<file path="src/rtl/qpsk_pkg.sv">
// Shared constants for the 8-chip QPSK demap path: state encoding, symbol
// length, sync pattern and the four chip patterns with their dibit map.
package qpsk_pkg;

   typedef enum logic [1:0] {
      ST_SEARCH = 2'd0,
      ST_VERIFY = 2'd1,
      ST_LOCKED = 2'd2
   } qpsk_state_t;

   localparam int CHIPS_PER_SYM = 8;
   localparam logic [2:0] LAST_POS = 3'(CHIPS_PER_SYM - 1);

   localparam logic [7:0] PAT_D00  = 8'b11110000;
   localparam logic [7:0] PAT_D01  = 8'b11000011;
   localparam logic [7:0] PAT_D10  = 8'b00001111;
   localparam logic [7:0] PAT_D11  = 8'b00111100;
   localparam logic [7:0] SYNC_PAT = PAT_D00;

   // 4-bit up-count that sticks at its maximum instead of wrapping
   function automatic logic [3:0] sat_inc4(input logic [3:0] v);
      return (v == 4'hF) ? v : v + 4'd1;
   endfunction

endpackage

</file>
<file path="src/rtl/qpsk_sync_ctrl_if.sv">
// Chip input and symbol output bundle of the QPSK sync controller.
interface qpsk_sync_ctrl_if;
   logic       chip_en;
   logic       x;
   logic       sym_stb;
   logic [1:0] dibit;
   logic       dibit_vld;
   logic       sym_err;
   logic       locked;
   logic [1:0] state;

   modport master (
      output chip_en, x,
      input  sym_stb, dibit, dibit_vld, sym_err, locked, state
   );

   modport slave (
      input  chip_en, x,
      output sym_stb, dibit, dibit_vld, sym_err, locked, state
   );
endinterface

</file>
<file path="src/rtl/qpsk_chip_demap.sv">
// Combinational 8-chip window decoder: valid flag plus dibit for the four
// legal chip patterns; any other window is reported invalid with dibit 00.
module qpsk_chip_demap
   import qpsk_pkg::*;
(
   input  logic [7:0] win,
   output logic       valid,
   output logic [1:0] dibit
);

   // pattern lookup
   always_comb begin
      valid = 1'b1;
      dibit = 2'b00;
      case (win)
         PAT_D00: dibit = 2'b00;
         PAT_D01: dibit = 2'b01;
         PAT_D10: dibit = 2'b10;
         PAT_D11: dibit = 2'b11;
         default: begin
            valid = 1'b0;
            dibit = 2'b00;
         end
      endcase
   end

endmodule

</file>
<file path="src/rtl/qpsk_sync_ctrl.sv">
// Symbol-timing and lock controller: hunts for SYNC, verifies it over
// LOCK_HITS symbols, then demaps one dibit per 8 chips until LOSS_MISSES misses.
module qpsk_sync_ctrl
   import qpsk_pkg::*;
#(
   parameter int LOCK_HITS   = 4,
   parameter int LOSS_MISSES = 3
)(
   input  logic          clk,
   input  logic          reset,
   qpsk_sync_ctrl_if.slave bus
);

   localparam logic [3:0] LOCK_HITS_C   = 4'(LOCK_HITS);
   localparam logic [3:0] LOSS_MISSES_C = 4'(LOSS_MISSES);

   // The window always contains this cycle's chip, so only 7 past chips are kept
   logic [6:0]  sr_r,     sr_nxt;
   logic [2:0]  pos_r,    pos_nxt;
   logic [3:0]  hit_r,    hit_nxt;
   logic [3:0]  miss_r,   miss_nxt;
   qpsk_state_t state_r,  state_nxt;
   logic        stb_r,    stb_nxt;
   logic [1:0]  dibit_r,  dibit_nxt;
   logic        vld_r,    vld_nxt;
   logic        err_r,    err_nxt;
   logic        locked_r, locked_nxt;

   logic [7:0]  win;
   logic        boundary;
   logic        dm_valid;
   logic [1:0]  dm_dibit;

   assign win      = {sr_r, bus.x};
   assign boundary = bus.chip_en && (pos_r == LAST_POS);

   qpsk_chip_demap u_demap (
      .win   (win),
      .valid (dm_valid),
      .dibit (dm_dibit)
   );

   // next-state, counters and output decisions
   always_comb begin
      sr_nxt     = sr_r;
      pos_nxt    = pos_r;
      hit_nxt    = hit_r;
      miss_nxt   = miss_r;
      state_nxt  = state_r;
      stb_nxt    = 1'b0;
      dibit_nxt  = dibit_r;
      vld_nxt    = 1'b0;
      err_nxt    = 1'b0;
      if (bus.chip_en) begin
         sr_nxt  = win[6:0];
         pos_nxt = pos_r + 3'd1;
         case (state_r)
            ST_SEARCH: begin
               if (win == SYNC_PAT) begin
                  pos_nxt   = 3'd0;
                  hit_nxt   = 4'd1;
                  miss_nxt  = 4'd0;
                  state_nxt = (LOCK_HITS == 1) ? ST_LOCKED : ST_VERIFY;
               end else begin
                  hit_nxt  = 4'd0;
                  miss_nxt = 4'd0;
               end
            end
            ST_VERIFY: begin
               if (boundary && (win == SYNC_PAT)) begin
                  hit_nxt = sat_inc4(hit_r);
                  if (hit_nxt >= LOCK_HITS_C) begin
                     state_nxt = ST_LOCKED;
                     miss_nxt  = 4'd0;
                  end else begin
                     state_nxt = ST_VERIFY;
                  end
               end else if (boundary) begin
                  state_nxt = ST_SEARCH;
                  pos_nxt   = 3'd0;
                  hit_nxt   = 4'd0;
                  miss_nxt  = 4'd0;
               end else begin
                  state_nxt = ST_VERIFY;
               end
            end
            ST_LOCKED: begin
               if (boundary) begin
                  stb_nxt = 1'b1;
                  if (dm_valid) begin
                     dibit_nxt = dm_dibit;
                     vld_nxt   = 1'b1;
                     miss_nxt  = 4'd0;
                  end else begin
                     err_nxt  = 1'b1;
                     miss_nxt = sat_inc4(miss_r);
                     if (miss_nxt >= LOSS_MISSES_C) begin
                        state_nxt = ST_SEARCH;
                        pos_nxt   = 3'd0;
                        hit_nxt   = 4'd0;
                        miss_nxt  = 4'd0;
                     end else begin
                        state_nxt = ST_LOCKED;
                     end
                  end
               end else begin
                  state_nxt = ST_LOCKED;
               end
            end
            default: begin
               state_nxt = ST_SEARCH;
               pos_nxt   = 3'd0;
               hit_nxt   = 4'd0;
               miss_nxt  = 4'd0;
            end
         endcase
      end else begin
         sr_nxt = sr_r;
      end
      locked_nxt = (state_nxt == ST_LOCKED);
   end

   // state and output registers
   always_ff @(posedge clk) begin
      if (reset) begin
         sr_r     <= 7'd0;
         pos_r    <= 3'd0;
         hit_r    <= 4'd0;
         miss_r   <= 4'd0;
         state_r  <= ST_SEARCH;
         stb_r    <= 1'b0;
         dibit_r  <= 2'b00;
         vld_r    <= 1'b0;
         err_r    <= 1'b0;
         locked_r <= 1'b0;
      end else begin
         sr_r     <= sr_nxt;
         pos_r    <= pos_nxt;
         hit_r    <= hit_nxt;
         miss_r   <= miss_nxt;
         state_r  <= state_nxt;
         stb_r    <= stb_nxt;
         dibit_r  <= dibit_nxt;
         vld_r    <= vld_nxt;
         err_r    <= err_nxt;
         locked_r <= locked_nxt;
      end
   end

   assign bus.sym_stb   = stb_r;
   assign bus.dibit     = dibit_r;
   assign bus.dibit_vld = vld_r;
   assign bus.sym_err   = err_r;
   assign bus.locked    = locked_r;
   assign bus.state     = state_r;

endmodule

</file>
<file path="src/flat_wrapper.sv">
// flat-port wrapper written by rule: the top's interface ports become plain ports
module qpsk_sync_ctrl_flat import qpsk_pkg::*;
#(
   parameter int LOCK_HITS   = 4,
   parameter int LOSS_MISSES = 3
)
  (clk, reset, bus_chip_en, bus_x, bus_sym_stb, bus_dibit, bus_dibit_vld, bus_sym_err, bus_locked, bus_state);
  qpsk_sync_ctrl_if bus_i ();
  input  logic clk;
  input  logic reset;
  input wire logic [$bits(bus_i.chip_en)-1:0] bus_chip_en;
  input wire logic [$bits(bus_i.x)-1:0] bus_x;
  output wire logic [$bits(bus_i.sym_stb)-1:0] bus_sym_stb;
  output wire logic [$bits(bus_i.dibit)-1:0] bus_dibit;
  output wire logic [$bits(bus_i.dibit_vld)-1:0] bus_dibit_vld;
  output wire logic [$bits(bus_i.sym_err)-1:0] bus_sym_err;
  output wire logic [$bits(bus_i.locked)-1:0] bus_locked;
  output wire logic [$bits(bus_i.state)-1:0] bus_state;
  assign bus_i.chip_en = bus_chip_en;
  assign bus_i.x = bus_x;
  assign bus_sym_stb = bus_i.sym_stb;
  assign bus_dibit = bus_i.dibit;
  assign bus_dibit_vld = bus_i.dibit_vld;
  assign bus_sym_err = bus_i.sym_err;
  assign bus_locked = bus_i.locked;
  assign bus_state = bus_i.state;
  qpsk_sync_ctrl #(.LOCK_HITS(LOCK_HITS), .LOSS_MISSES(LOSS_MISSES)) u_core (.clk(clk), .reset(reset), .bus(bus_i));
endmodule
</file>
<file path="config.mk">
export PLATFORM = ihp-sg13g2
export DESIGN_NAME = qpsk_sync_ctrl_flat
export DESIGN_NICKNAME = d
export VERILOG_FILES = /design/src/rtl/qpsk_pkg.sv /design/src/rtl/qpsk_sync_ctrl_if.sv /design/src/rtl/qpsk_chip_demap.sv /design/src/rtl/qpsk_sync_ctrl.sv /design/src/flat_wrapper.sv
export SDC_FILE = /design/constraint.sdc
export NUM_CORES = 1
export LEC_CHECK = 0
export ABC_AREA = 1
export ABC_CLOCK_PERIOD_IN_PS = 1060
export BUFFER_PORTS_ARGS = -buffer_cell sg13g2_buf_2
export CORE_UTILIZATION = 52
export CTS_CLUSTER_DIAMETER = 150
export DETAILED_ROUTE_END_ITERATION = 6
export PLACE_DENSITY = 0.76
export SLEW_MARGIN = 20
export SYNTH_ARGS = -nofsm -noshare
export SYNTH_HDL_FRONTEND = slang
export SYNTH_SLANG_ARGS = --single-unit
</file>
<file path="constraint.sdc">
create_clock -name clk -period 1.06 [get_ports clk]
set_input_delay 0.159 -clock clk [delete_from_list [all_inputs] [get_ports clk]]
set_output_delay 0.159 -clock clk [all_outputs]
set_load 0.01 [all_outputs]
</file>
[Word level (Yosys, flattened, before mapping)]
Index checks and enable logic that the tools add are counted.
Word-level totals
  register bits after elaboration: 26
  logic and storage cells: 78
  output and inout port bits: 8
  input bits: 4
Cells by class
  reduce and logical (&&, ||, !) cells: 9
  equality and inequality tests: 15
  order comparisons: 2
  muxes and demuxes: 36
  add/subtract/negate cells: 3
  bitwise gates (word level): 3
Operators by type and width (number)
  $mux W4: 12
  $mux W3: 6
  $eq A8 B8 Y1 const B: 2
  $mux W2: 7
  $pmux W2 S3: 2
  $pmux W4 S3: 1
  $pmux W3 S3: 1
  $add A4 B1 Y4 const B: 2
  $eq A4 B4 Y1 const B: 2
  $eq A8 B4 Y1 const B: 1
  $eq A8 B6 Y1 const B: 1
  $pmux W4 S2: 1
  $reduce_and A4 Y1: 2
  $reduce_or A4 Y1: 2
  $mux W1: 6
  $reduce_and A5 Y1: 1
  $eq A2 B2 Y1 const B: 2
  $ge A4 B2 Y1 const B: 1
  $ge A4 B3 Y1 const B: 1
  $ne A2 B1 Y1 const B: 2
  $add A3 B1 Y3 const B: 1
  $eq A3 B3 Y1 const B: 1
  $ne A3 B1 Y1 const B: 1
  $ne A3 B3 Y1 const B: 1
  6 further kinds: 9

[Depth between registers and ports, before layout]
Gate-level depths: netlist of run 1.
  depth in word-level cells: 9
  gate-level depth with buffers: 9
  gate-level depth less buffers: 9

[By module]
A second synthesis of run 1 with hierarchy kept.
Unflattened totals
  cells, all modules: 174
  area total of the unflattened synthesis: 2449.4 µm²
By module, submodules not included
  qpsk_sync_ctrl: sequential area each 1175.7 µm², cells an instance 148, times used 1, area an instance 2199.1 µm²
  qpsk_chip_demap: sequential area each 0.0 µm², cells an instance 26, times used 1, area an instance 250.4 µm²

[Least setup slack after synthesis of run 1]
No wires, ideal clock.
  path kind: input to register
  start point: input bus_chip_en
  end point: register u_core.hit_r[0]
  arrival time: 0.895 ns
  slack: 0.044 ns
  buffers on the path: 1
  library setup time: 0.120 ns
  stages: 9
  data required time: 0.940 ns
  cell sequence: buf_8 > nand3_1 > nor2b_2 > inv_2 > o21ai_1 > nand3_1 > nand2_1 > nand2_1 > nor2_1
On the way
  word-level cells in the longest chain between the ends: 4
  elaborated cells between the ends (all ways): 7
  classes of those cells: eq/ne: 2; mux: 2; reduce/logical: 3
Ends and longest elaborated chain
  start: declaration: RTL line flat_wrapper.sv:11  | input wire logic [$bits(bus_i.chip_en)-1:0] bus_chip_en;
  $logic_and A1 B1 Y1: RTL line qpsk_sync_ctrl.sv:35  | assign boundary = bus.chip_en && (pos_r == LAST_POS);
  $logic_and A1 B1 Y1: RTL line qpsk_sync_ctrl.sv:70  | if (boundary && (win == SYNC_PAT)) begin
  $ne A3 B1 Y1 (no line) or $mux W4 (tied branches)
  $reduce_and A5 Y1 (no line) or $pmux W4 S3 (tied branches)
  end signal: assignment: RTL line qpsk_sync_ctrl.sv:139  | hit_r <= hit_nxt;
  end: declaration: RTL line qpsk_sync_ctrl.sv:20  | logic [3:0] hit_r, hit_nxt;
Parallel ways exist; a longest one is shown, timed or not.
A chain may end at the register's enable or synchronous reset.

[Worst setup path after layout of run 1]
  start point: register u_core.state_r[0] (netlist: u_core.bus.state[0])
  end point: register u_core.hit_r[0]
On the way
  word-level cells in the longest chain between the ends: 3
  elaborated cells between the ends (all ways): 9
  classes of those cells: eq/ne: 6; mux: 1; reduce/logical: 2
Ends and longest elaborated chain
  start: declaration: RTL line qpsk_sync_ctrl.sv:22  | qpsk_state_t state_r, state_nxt;
  start signal: assignment: RTL line qpsk_sync_ctrl.sv:141  | state_r <= state_nxt;
  $eq A2 B1 Y1 or $eq A2 B2 Y1 (tied branches): RTL line qpsk_sync_ctrl.sv:57  | case (state_r)
  $ne A3 B1 Y1 (no line) (tied with other cells)
  $reduce_and A5 Y1 (no line)
Parallel ways exist; a longest one is shown, timed or not.

==> results by group, run 1 <==
Worst hold path
  • Min-delay src: reset
  • Hold depth: 2
  • Worst min path class: in -> reg
  • Worst Hold Path EP: u_core.hit_r[3]

Route
  • DRT iter0 DRCs: 103
  • Via count: 1,250
  • Total Wirelength: 4.29 mm
  • DRC errors left: 0
  • Antenna Nets Post-Route: 0
  • Wire per inst: 18.4 um
  • Vias per cell: 5.36
  • First-pass iteration count of the detailed router: 4

GRT
  • GRT Util Overall: 5.85%
  • Initial antenna violation count: 0
  • GRT overflow: 0
  • Number of global-route vias before repair: 1,217
  • Largest net degree at the start of global routing: 9
  • First-pass GRT wire length: 6.72 mm

STA
  • Slew margin rel.: 92.6%
  • FMAX: 961 MHz
  • Clk_skew: 2.25 ps
  • Slew Viols, Final: 0
  • Hold slack: 137 ps
  • RSZ-0062 raised after global routing: true
  • Final setup TNS: 0 ps
  • Hold Vio Cnt, Final: 0
  • Final worst-path cycle share: 98.2%
  • Period minus WS final: 1040 ps
  • Tightest Pin Transition: 187 ps
  • Setup violations, final: 0
  • Max-fanout violation count: 0

Clock tree
  • Clock root buffer: buf_2
  • H-tree levels: 2
  • CTS sink count: 24
  • Total CTS buffers: 5
  • Clock tree buffer depth: 2
  • Worst-path clk slew: 60 ps
  • Hold_buf cts: 0
  • CTS tree: built
  • Clock Latency Late Sink: 200 ps

Worst setup path
  • R2R Path End: u_core.hit_r[0]
  • CP most frequent cell: nand2_2
  • Buf/Inv on CP: 3
  • Setup CP Type: reg -> reg
  • Crit-path max cell delay: 200 ps
  • Slowest CP cell: dfrbpq_2
  • Worst Reg-to-Reg Cells: 10
  • Crit-path cells: inv_1 > nor2_1 > inv_2 > nand2_2 > o21ai_1 > nand3_1 > buf_4 > nand2_2 > nand2_2 > nor2_1
  • RR Startpoint: u_core.bus.state[0]
  • CP Data Required Time: 1140 ps
  • Reg2reg setup slack: 20 ps
  • Critical Path Source Type: register
  • Worst Path Max Fanout: 5
  • Arrival time worst endpoint: 1120 ps
  • Crit end category: register
  • CP top delay family: simple AND/OR/NAND/NOR gates
  • Critical path depth: 10

Power and ir drop
  • Comb pwr share: 10.0%
  • Sw frac: 17.3%
  • Leak: 93.7 nW
  • Flop pwr share: 74.5%
  • Max VDD drop: 0.00346 V
  • Sw Pwr: 0.299 mW
  • Int Pwr: 1.43 mW
  • Clk pwr share: 15.5%
  • PD cells: 581 nW/um^2

Synthesis
  • Ys Warns: 1
  • Netlist Area Pre-Place: 2310 sq um
  • Post-Syn Area per Cell: 13.8 sq um
  • Sequential element share of the synthesized area: 50.9%
  • Mapped Cells: 167
  • Commonest cells post-synth: 33 x nand2_1, 32 x nor2_1, 24 x dfrbpq_1
  • Post-synth cell types: 20
  • Largest area contributor in the synthesized netlist: dfrbpq_1
  • #FFs+latches synth: 24
  • Most common cell in the netlist: nand2_1
  • Top cell type's share of synthesized area: 50.9%
  • Main synth FF type: dfrbpq_1
  • Main area contributors after synthesis: dfrbpq_1 51%, nand2_1 10%, nor2_1 10%

Cells and area
  • Final Util: 70.0%
  • Share of cells above drive strength 1: 30.0%
  • Final #Nets: 239
  • Area grow syn2layout: 29.0%
  • Number of diodes: 0

Floorplan
  • Core box area: 4260 sq um
  • Starting Density: 54.3%
  • Die Width: 102 um
  • Die ar.: 10,300 sq um
  • Die Ht: 102 um
  • Row count: 17
  • Well Taps: 0
  • I/O Pins: 12

Place
  • Port Buffers: 11
  • Dpl hpwl: 3.04 mm
  • Placer congestion estimate: 0.468

Run status
  • Status: finished clean

Run
  • Max-Cap Viols: 0
==> per-layer routing <==
metal | vias to the layer above | wire, um | global-route usage [%]
Metal5 | - | 0 | 0
Metal4 | 0 | 320 | 0.517
Metal3 | 63 | 1520 | 7.88
Metal2 | 532 | 2450 | 16.3
Metal1 | 655 | - | -
==> layout by cell type (no fill, tap or decap), drive strengths merged, types with 4 or more instances in the layout <==
master and n:
buf 46, tiehi 24, nor2 32, nand2 33
a21oi 13, dfrbpq 24, inv 23, o21ai 14
nand3 8, nand2b 4
==> cells by family after synthesis <==
kind of cell	Yosys count	synth area share (%)
AO/OA/AOI/OAI	27	10.6
XOR/XNOR	3	1.88
buffers and inverters	26	7.22
flip-flops	24	50.9
other	1	0.314
AND/OR/NAND/NOR	86	29.1
==> flip-flops by register name, indices dropped and copies added (netlist names) <==
| signal | count |
|---|---|
| u_core.sr_r | 7 |
| u_core.miss_r | 2 |
| u_core.pos_r | 3 |
| u_core.bus.sym_err | 1 |
| u_core.bus.sym_stb | 1 |
| u_core.bus.dibit | 2 |
| u_core.bus.state | 2 |
| u_core.bus.locked | 1 |
| u_core.bus.dibit_vld | 1 |
| u_core.hit_r | 4 |
==> layout make-up <==
type	count	area (sq um)
inverter	23	140
sequential	24	1190
fill	215	1280
clock buffer	5	45.4
multi-input combinational	116	1100
tie	24	174
timing repair buffer	41	330
==> worst max-delay path by stage <==
stage                         from               end  slack (ps)
3_5_place_dp                 bus_x   u_core.pos_r[2]         -20
3_3_place_gp                 bus_x  u_core.miss_r[0]           8
4_1_cts             u_core.sr_r[3]  u_core.miss_r[0]          -7
5_1_grt             u_core.sr_r[6]   u_core.hit_r[2]         -50
2_1_floorplan          bus_chip_en   u_core.hit_r[0]          40
6_report       u_core.bus.state[0]   u_core.hit_r[0]          20
==> power groups by stage <==
| stage | registers (mW) | clock network, mW | logic [mW] |
|---|---|---|---|
| after global routing | 1.29 | 0.313 | 0.196 |
| after detailed placement | 1.30 | 0 | 0.134 |
| after floorplan | 1.30 | 0 | 0.0898 |
| final | 1.29 | 0.268 | 0.173 |
| after CTS | 1.28 | 0.283 | 0.135 |
| after global placement | 1.30 | 0 | 0.131 |
==> metrics by stage <==
stage                     area, sq um  instances  setup slack (ps)  power (mW)
after detailed placement         2680        216             -24.3        1.44
final                            2980        233              19.0        1.73
after CTS                        2740        223             -7.13        1.70
after global placement           2680        216              7.96        1.43
after global routing             2980        233             -51.2        1.80
after floorplan                  2480        190              44.4        1.39
==> what timing repair did <==
| action | in CTS | in global routing |
|---|---|---|
| gates cloned | 0 | 0 |
| setup endpoints to repair | 5 | 17 |
| setup buffers | 2 | 10 |
| hold endpoints to repair | 0 | 0 |
| pin swaps | 2 | 15 |
| gates resized for setup | 0 | 50 |
Power figures use the tool's default switching activity.
==> run 2, diff against run 1 <==
--- a/config.mk
+++ b/config.mk
@@ -5,7 +5,6 @@
 export SDC_FILE = /design/constraint.sdc
 export NUM_CORES = 1
 export LEC_CHECK = 0
-export ABC_AREA = 1
 export ABC_CLOCK_PERIOD_IN_PS = 1060
 export BUFFER_PORTS_ARGS = -buffer_cell sg13g2_buf_2
 export CORE_UTILIZATION = 52
==> constraint.sdc (replaced) <==
create_clock -name clk -period 1.06 [get_ports clk]
set_input_delay 0.159 -clock clk [delete_from_list [all_inputs] [get_ports clk]]
set_output_delay 0.159 -clock clk [all_outputs]
set_load 0.02 [all_outputs]
==> run 2 against run 1 <==
Net effect:
- the run now ends with negative setup slack unresolved
- clock-buffer cell count unchanged
- synthesized area increased by 0.63%
- sequential cell count unchanged
- non-clock buffer count increased by 7
- power decreased by 6.5%
- sequential share of layout area decreased by 0.31 points
- critical endpoint is now u_core.hit_r[3]
- highest routed layer is now Metal5
==> results by group, run 2 <==
STA
  • Clk_skew: 2.40 ps (was 2.25 ps)
  • Max-fanout violation count: 0 (unchanged)
  • Final setup TNS: -447 ps (was 0 ps)
  • Slew margin rel.: 91.6% (was 92.6%)
  • Slew Viols, Final: 0 (unchanged)
  • Final worst slack: -66.1 ps (was 19.0 ps)
  • Tightest Pin Transition: 210 ps (was 187 ps)
  • FMAX: 888 MHz (was 961 MHz)
  • RSZ-0062 raised after global routing: true (unchanged)
  • Period minus WS final: 1130 ps (was 1040 ps)
  • Hold Vio Cnt, Final: 0 (unchanged)
  • Setup violations, final: 11 (was 0)
  • Hold slack: 160 ps (was 137 ps)
  • Final worst-path cycle share: 106% (was 98.2%)

Clock tree
  • Clock Latency Late Sink: 190 ps (was 200 ps)
  • Total CTS buffers: 5 (unchanged)
  • Worst-path clk slew: 70 ps (was 60 ps)
  • CTS sink count: 24 (unchanged)
  • H-tree levels: 2 (unchanged)
  • Clock root buffer: buf_2 (unchanged)
  • CTS tree: built (unchanged)
  • Clock tree buffer depth: 2 (unchanged)

Synthesis
  • #FFs+latches synth: 24 (unchanged)
  • Main synth FF type: dfrbpq_1 (unchanged)
  • Commonest cells post-synth: 24 x dfrbpq_1, 20 x nand2_1, 18 x a21oi_1 (was 33 x nand2_1, 32 x nor2_1, 24 x dfrbpq_1)
  • Main area contributors after synthesis: dfrbpq_1 51%, a21oi_1 7.0%, nand2_1 6.2% (was dfrbpq_1 51%, nand2_1 10%, nor2_1 10%)
  • Top cell type's share of synthesized area: 50.5% (was 50.9%)
  • Most common cell in the netlist: dfrbpq_1 (was nand2_1)
  • Netlist Area Pre-Place: 2330 sq um (was 2310 sq um)
  • Post-synth cell types: 31 (was 20)
  • Simple-Gate Fraction of Synth Area: 29.7% (was 29.1%)
  • Compound-Gate Fraction of Synth Area: 14.6% (was 10.6%)
  • Mapped Cells: 145 (was 167)
  • Main combinational cell family by area after synthesis: simple AND/OR/NAND/NOR gates (unchanged)
  • Post-Syn Area per Cell: 16.0 sq um (was 13.8 sq um)
  • Largest area contributor in the synthesized netlist: dfrbpq_1 (unchanged)
  • Sequential element share of the synthesized area: 50.5% (was 50.9%)
  • Post-synthesis xor/xnor area fraction: 1.87% (was 1.88%)
  • Post-synthesis mux area share: 0% (unchanged)
  • Ys Warns: 1 (unchanged)

Place
  • Placed cell count: 196 (was 216)
  • Port Buffers: 11 (unchanged)
  • Placer congestion estimate: 0.506 (was 0.468)
  • Dpl hpwl: 3.09 mm (was 3.04 mm)
  • Setup slack after placement: -30.8 ps (was -24.3 ps)

Cells and area
  • Commonest non-fill, non-tap cell in the layout: buf_1 (unchanged)
  • Most frequent cells in the layout: 28 x buf_1, 24 x tiehi, 23 x buf_2, 20 x nand2_1, 15 x a21oi_1 (was 26 x buf_1, 24 x nor2_1, 24 x tiehi, 20 x nand2_2, 19 x buf_2)
  • Largest register FFs: 7 (unchanged)
  • Area taken by multi-input logic gates: 1160 sq um (was 1100 sq um)
  • Biggest regs: u_core.sr_r: 7 flops, u_core.hit_r: 4 flops, u_core.pos_r: 3 flops (unchanged)
  • Final std cells w/o fill: 217 (was 233)
  • Area grow syn2layout: 29.2% (was 29.0%)
  • Layout fillers: 199 (was 215)
  • Most flop-heavy register: u_core.sr_r (unchanged)
  • Share of cells above drive strength 1: 25.8% (was 30.0%)
  • Final #Nets: 223 (was 239)
  • Number of diodes: 0 (unchanged)
  • Reg area: 1190 sq um (unchanged)

Floorplan
  • Core box area: 4260 sq um (unchanged)
  • Starting Density: 54.6% (was 54.3%)
  • Die Ht: 102 um (about the same)
  • Die Width: 102 um (about the same)
  • I/O Pins: 12 (unchanged)
  • Die ar.: 10,400 sq um (was 10,300 sq um)
  • Well Taps: 0 (unchanged)
  • Row count: 17 (unchanged)

Worst setup path
  • CP Data Required Time: 1120 ps (was 1140 ps)
  • Slowest CP cell: dfrbpq_2 (unchanged)
  • Worst Path Max Fanout: 4 (was 5)
  • Crit-path cells: and2_2 > a22oi_1 > or3_1 > buf_1 > nand4_1 > a221oi_1 (was inv_1 > nor2_1 > inv_2 > nand2_2 > o21ai_1 > nand3_1 > buf_4 > nand2_2 > nand2_2 > nor2_1)
  • Setup CP Type: reg -> reg (unchanged)
  • CP top delay family: simple AND/OR/NAND/NOR gates (unchanged)
  • Crit-path max cell delay: 210 ps (was 200 ps)
  • Buf/Inv on CP: 1 (was 3)
  • Arrival time worst endpoint: 1180 ps (was 1120 ps)
  • Crit end category: register (unchanged)
  • Critical Path Source Type: register (unchanged)

Route
  • Total Wirelength: 4.39 mm (was 4.29 mm)
  • Vias per cell: 5.97 (was 5.36)
  • DRC errors left: 0 (unchanged)
  • Antenna Nets Post-Route: 0 (unchanged)
  • Metal3 Wirelength: 1.58 mm (was 1.52 mm)
  • First-pass iteration count of the detailed router: 4 (unchanged)
  • Metal4 wire length: 271 um (was 320 um)
  • Wire per inst: 20.2 um (was 18.4 um)
  • Metal2 Wirelength: 2.53 mm (was 2.45 mm)
  • DRT iter0 DRCs: 122 (was 103)
  • Via count: 1,295 (was 1,250)

Worst hold path
  • Worst min path class: in -> reg (unchanged)

Run status
  • Failing checks: negative setup slack
  • Status: finished, violations left (was finished clean)

GRT
  • Largest net degree at the start of global routing: 9 (unchanged)
  • GRT Util Overall: 5.99% (was 5.85%)
  • GRT overflow: 0 (unchanged)
  • First-pass GRT wire length: 7.02 mm (was 6.72 mm)
  • Initial antenna violation count: 0 (unchanged)
  • Number of global-route vias before repair: 1,211 (was 1,217)

Power and ir drop
  • Leak: 92.9 nW (was 93.7 nW)
  • PD cells: 539 nW/um^2 (was 581 nW/um^2)
  • Max VDD drop: 0.00584 V (was 0.00346 V)

Run
  • Max-Cap Viols: 0 (unchanged)
-- run 2: cell types whose count changed in the layout (fill, tap and decap cells not counted), moves of 6 or more --
cell     before  now
and2_1        0    6
inv_1        17    7
nand2_1      13   20
o21ai_1      14    8
nand2_2      20    0
nor2_1       24    2
-- run 2: logic make-up (layout without fill, tap and decap cells) --
kind of cell           after synthesis  after routing
AO/OA/AOI/OAI                       34             34
buffers and inverters               11             60
AND/OR/NAND/NOR                     72             72
other                                1             24
XOR/XNOR                             3              3
flip-flops                          24             24
-- run 2: stage by stage --
step / total power, mW / area (sq um) / util, %
final: 1.62 / 3000 / 70.6
after CTS: 1.62 / 2900 / 68.0
after floorplan: 1.32 / 2490 / -
after global placement: 1.35 / 2720 / 63.8
after global routing: 1.67 / 3000 / 70.6
after detailed placement: 1.35 / 2720 / 63.8
-- run 2: layout make-up --
| class | count | share of cell area (%) |
|---|---|---|
| tie cells | 24 | 5.80 |
| multi-input cells | 109 | 38.5 |
| clock buffers | 5 | 1.51 |
| repair buffers | 48 | 13.2 |
| inverters | 7 | 1.27 |
| flip-flops and latches | 24 | 39.7 |
-- run 2: what timing repair did --
item,4_1_cts,5_1_grt
setup buffers,14,2
hold buffers,0,0
endpoints found under the hold margin,0,0
endpoints found under the setup margin,6,16
gates resized for setup,10,20
pin swaps,4,25
-- run 2: worst paths after layout --
| kind | startpoint | end | slack, ps | cells after the start |
|---|---|---|---|---|
| worst max-delay path | u_core.sr_r[4] | u_core.hit_r[3] | -70 | 6 |
| worst min-delay path | reset | u_core.miss_r[1] | 160 | 2 |
| worst max register to register | u_core.sr_r[4] | u_core.hit_r[3] | -70 | 6 |
| worst min register to register | u_core.bus.dibit[1] | u_core.bus.dibit[1] | 330 | 2 |
-- run 2: where the power goes --
part / internal, mW / switching (mW)
registers: 1.24 / 0.0101
logic: 0.0329 / 0.0628
clock network: 0.0948 / 0.181
-- run 2: per-layer routing --
metal | part of all wire (%) | track usage, % | vias to the layer above
Metal1 | - | - | 653
Metal2 | 58 | 17.3 | 578
Metal3 | 36 | 7.78 | 62
Metal4 | 6.2 | 0.280 | 2
Metal5 | 0.32 | 0 | -
==> run 3, diff against run 2 <==
--- a/config.mk
+++ b/config.mk
@@ -11,6 +11,7 @@
 export CTS_CLUSTER_DIAMETER = 150
 export DETAILED_ROUTE_END_ITERATION = 6
 export PLACE_DENSITY = 0.76
+export RECOVER_POWER = 25
 export SLEW_MARGIN = 20
 export SYNTH_ARGS = -nofsm -noshare
 export SYNTH_HDL_FRONTEND = slang
==> run 3 against run 2 <==
Net effect:
- the run still ends with negative setup slack unresolved
- via count up 0.46%
- sequential power about the same
- global-route usage unchanged
- clock skew about the same
- combinational power about the same
- sequential cell count unchanged
- largest cell class unchanged
==> results by group, run 3 (synthesis results as in run 2) <==
STA
  • Slew margin rel.: 91.6% (about the same)
  • Final worst slack: -66.3 ps (was -66.1 ps)
  • Max-fanout violation count: 0 (unchanged)
  • Setup violations, final: 11 (unchanged)
  • Period minus WS final: 1130 ps (about the same)
  • RSZ-0062 raised after global routing: true (unchanged)
  • Clk_skew: 2.75 ps (was 2.40 ps)
  • Tightest Pin Transition: 211 ps (was 210 ps)
  • Final worst-path cycle share: 106% (about the same)
  • FMAX: 888 MHz (about the same)
  • Hold Vio Cnt, Final: 0 (unchanged)
  • Slew Viols, Final: 0 (unchanged)

Power and ir drop
  • PD cells: 540 nW/um^2 (was 539 nW/um^2)
  • Clk pwr share: 17.1% (was 17.0%)
  • Int Pwr: 1.37 mW (about the same)
  • Max VDD drop: 0.00584 V (about the same)
  • Sw frac: 15.7% (about the same)
  • Comb pwr share: 5.9% (about the same)
  • Leak: 92.9 nW (about the same)
  • Sw Pwr: 0.254 mW (about the same)
  • Flop pwr share: 77.0% (about the same)

Worst setup path
  • R2R Path End: u_core.hit_r[3] (unchanged)
  • Critical Path Source Type: register (unchanged)
  • Reg2reg setup slack: -70 ps (about the same)
  • CP Data Required Time: 1120 ps (about the same)
  • Worst Reg-to-Reg Cells: 6 (unchanged)
  • Crit end category: register (unchanged)
  • RR Startpoint: u_core.sr_r[4] (unchanged)
  • Arrival time worst endpoint: 1180 ps (about the same)
  • Worst Path Max Fanout: 4 (unchanged)
  • Setup CP Type: reg -> reg (unchanged)

Clock tree
  • H-tree levels: 2 (unchanged)
  • Clock tree buffer depth: 2 (unchanged)
  • CTS sink count: 24 (unchanged)
  • Hold_buf cts: 0 (unchanged)
  • CTS tree: built (unchanged)
  • Clock Latency Late Sink: 190 ps (about the same)
  • Total CTS buffers: 5 (unchanged)
  • Worst-path clk slew: 70 ps (about the same)
  • Clock root buffer: buf_2 (unchanged)

Floorplan
  • Starting Density: 54.6% (unchanged)
  • I/O Pins: 12 (unchanged)
  • Core box area: 4260 sq um (unchanged)
  • Die ar.: 10,400 sq um (unchanged)
  • Well Taps: 0 (unchanged)
  • Row count: 17 (unchanged)
  • Die Ht: 102 um (unchanged)
  • Die Width: 102 um (unchanged)

Route
  • Total Wirelength: 4.38 mm (was 4.39 mm)
  • Via count: 1,301 (was 1,295)
  • DRT iter0 DRCs: 137 (was 122)
  • Wire per inst: 20.2 um (about the same)
  • First-pass iteration count of the detailed router: 4 (unchanged)
  • Antenna Nets Post-Route: 0 (unchanged)
  • DRC errors left: 0 (unchanged)
  • Vias per cell: 6.00 (was 5.97)

Place
  • Dpl cell area: 2720 sq um (unchanged)
  • Dpl hpwl: 3.09 mm (unchanged)
  • Placer congestion estimate: 0.506 (unchanged)
  • Port Buffers: 11 (unchanged)

Run status
  • Status: finished, violations left (unchanged)
  • Failing checks: negative setup slack (unchanged)

GRT
  • Number of global-route vias before repair: 1,211 (unchanged)
  • GRT overflow: 0 (unchanged)
  • Initial antenna violation count: 0 (unchanged)
  • GRT Util Overall: 5.99% (unchanged)
  • Largest net degree at the start of global routing: 9 (unchanged)
  • First-pass GRT wire length: 7.02 mm (unchanged)

Cells and area
  • Area grow syn2layout: 28.9% (was 29.2%)
  • Commonest non-fill, non-tap cell in the layout: buf_1 (unchanged)
  • Most frequent cells in the layout: 32 x buf_1, 24 x tiehi, 20 x nand2_1, 19 x buf_2, 15 x a21oi_1 (was 28 x buf_1, 24 x tiehi, 23 x buf_2, 20 x nand2_1, 15 x a21oi_1)
  • Biggest regs: u_core.sr_r: 7 flops, u_core.hit_r: 4 flops, u_core.pos_r: 3 flops (unchanged)
  • Layout fillers: 199 (unchanged)
  • Number of diodes: 0 (unchanged)
  • Final #Nets: 223 (unchanged)
  • Finished layout cell area: 3000 sq um (about the same)
  • Most flop-heavy register: u_core.sr_r (unchanged)
  • Final Util: 70.4% (was 70.6%)
  • Share of cells above drive strength 1: 24.0% (was 25.8%)
  • Largest register FFs: 7 (unchanged)

Worst hold path
  • Worst Hold Path EP: u_core.miss_r[1] (unchanged)
  • Min-delay src: reset (unchanged)
  • Worst min path class: in -> reg (unchanged)
  • Hold depth: 2 (unchanged)

Run
  • Max-Cap Viols: 0 (unchanged)
run 3: area by class of cell:
type	count	area [sq um]	share of cell area, %
sequential	24	1190	39.8
multi-input combinational	109	1160	38.6
timing repair buffer	48	388	13.0
tie	24	174	5.81
clock buffer	5	45.4	1.51
inverter	7	38.1	1.27
run 3: critical path, cell delays in order, from the launching register on:
cell	delay, ps
dfrbpq_2	210
and2_2	100
a22oi_1	160
or3_1	180
buf_1	90
nand4_1	110
a221oi_1	130
run 3: per-layer routing:
layer / up-vias / track usage, % / wire length (um)
Metal5: - / 0 / 14
Metal4: 2 / 0.280 / 273
Metal3: 66 / 7.78 / 1570
Metal2: 580 / 17.3 / 2520
Metal1: 653 / - / -
run 3: per-stage QoR:
step | total power, mW | setup slack, ps | instances | hold WS, ps | TNS [ps]
2_1_floorplan | 1.32 | 7.17 | 168 | 232 | 0
3_3_place_gp | 1.35 | 7.83 | 196 | 291 | 0
3_5_place_dp | 1.35 | -30.8 | 196 | 305 | -82.6
4_1_cts | 1.62 | -2.46 | 215 | 137 | -2.46
5_1_grt | 1.67 | -129 | 217 | 137 | -1250
6_report | 1.62 | -66.3 | 217 | 159 | -450
run 3: how the worst max path moves through the flow:
stage                    from              end  slack (ps)
2_1_floorplan  u_core.sr_r[6]  u_core.hit_r[1]           7
3_3_place_gp   u_core.sr_r[6]  u_core.hit_r[1]           8
3_5_place_dp   u_core.sr_r[6]  u_core.hit_r[1]         -30
4_1_cts        u_core.sr_r[6]  u_core.hit_r[1]          -2
5_1_grt        u_core.sr_r[5]  u_core.hit_r[1]        -130
6_report       u_core.sr_r[4]  u_core.hit_r[3]         -70
run 3: power by group through the flow:
stage / clock [mW] / combinational [mW] / sequential [mW]
3_5_place_dp: 0 / 0.0849 / 1.27
2_1_floorplan: 0 / 0.0521 / 1.27
4_1_cts: 0.284 / 0.0860 / 1.25
6_report: 0.276 / 0.0955 / 1.25
3_3_place_gp: 0 / 0.0819 / 1.27
5_1_grt: 0.314 / 0.107 / 1.25
run 3: timing repair:
action | 4_1_cts | 5_1_grt
setup buffers | 14 | 2
endpoints found under the hold margin | 0 | 0
pin swaps | 4 | 25
endpoints found under the setup margin | 6 | 16
resized for setup | 10 | 20
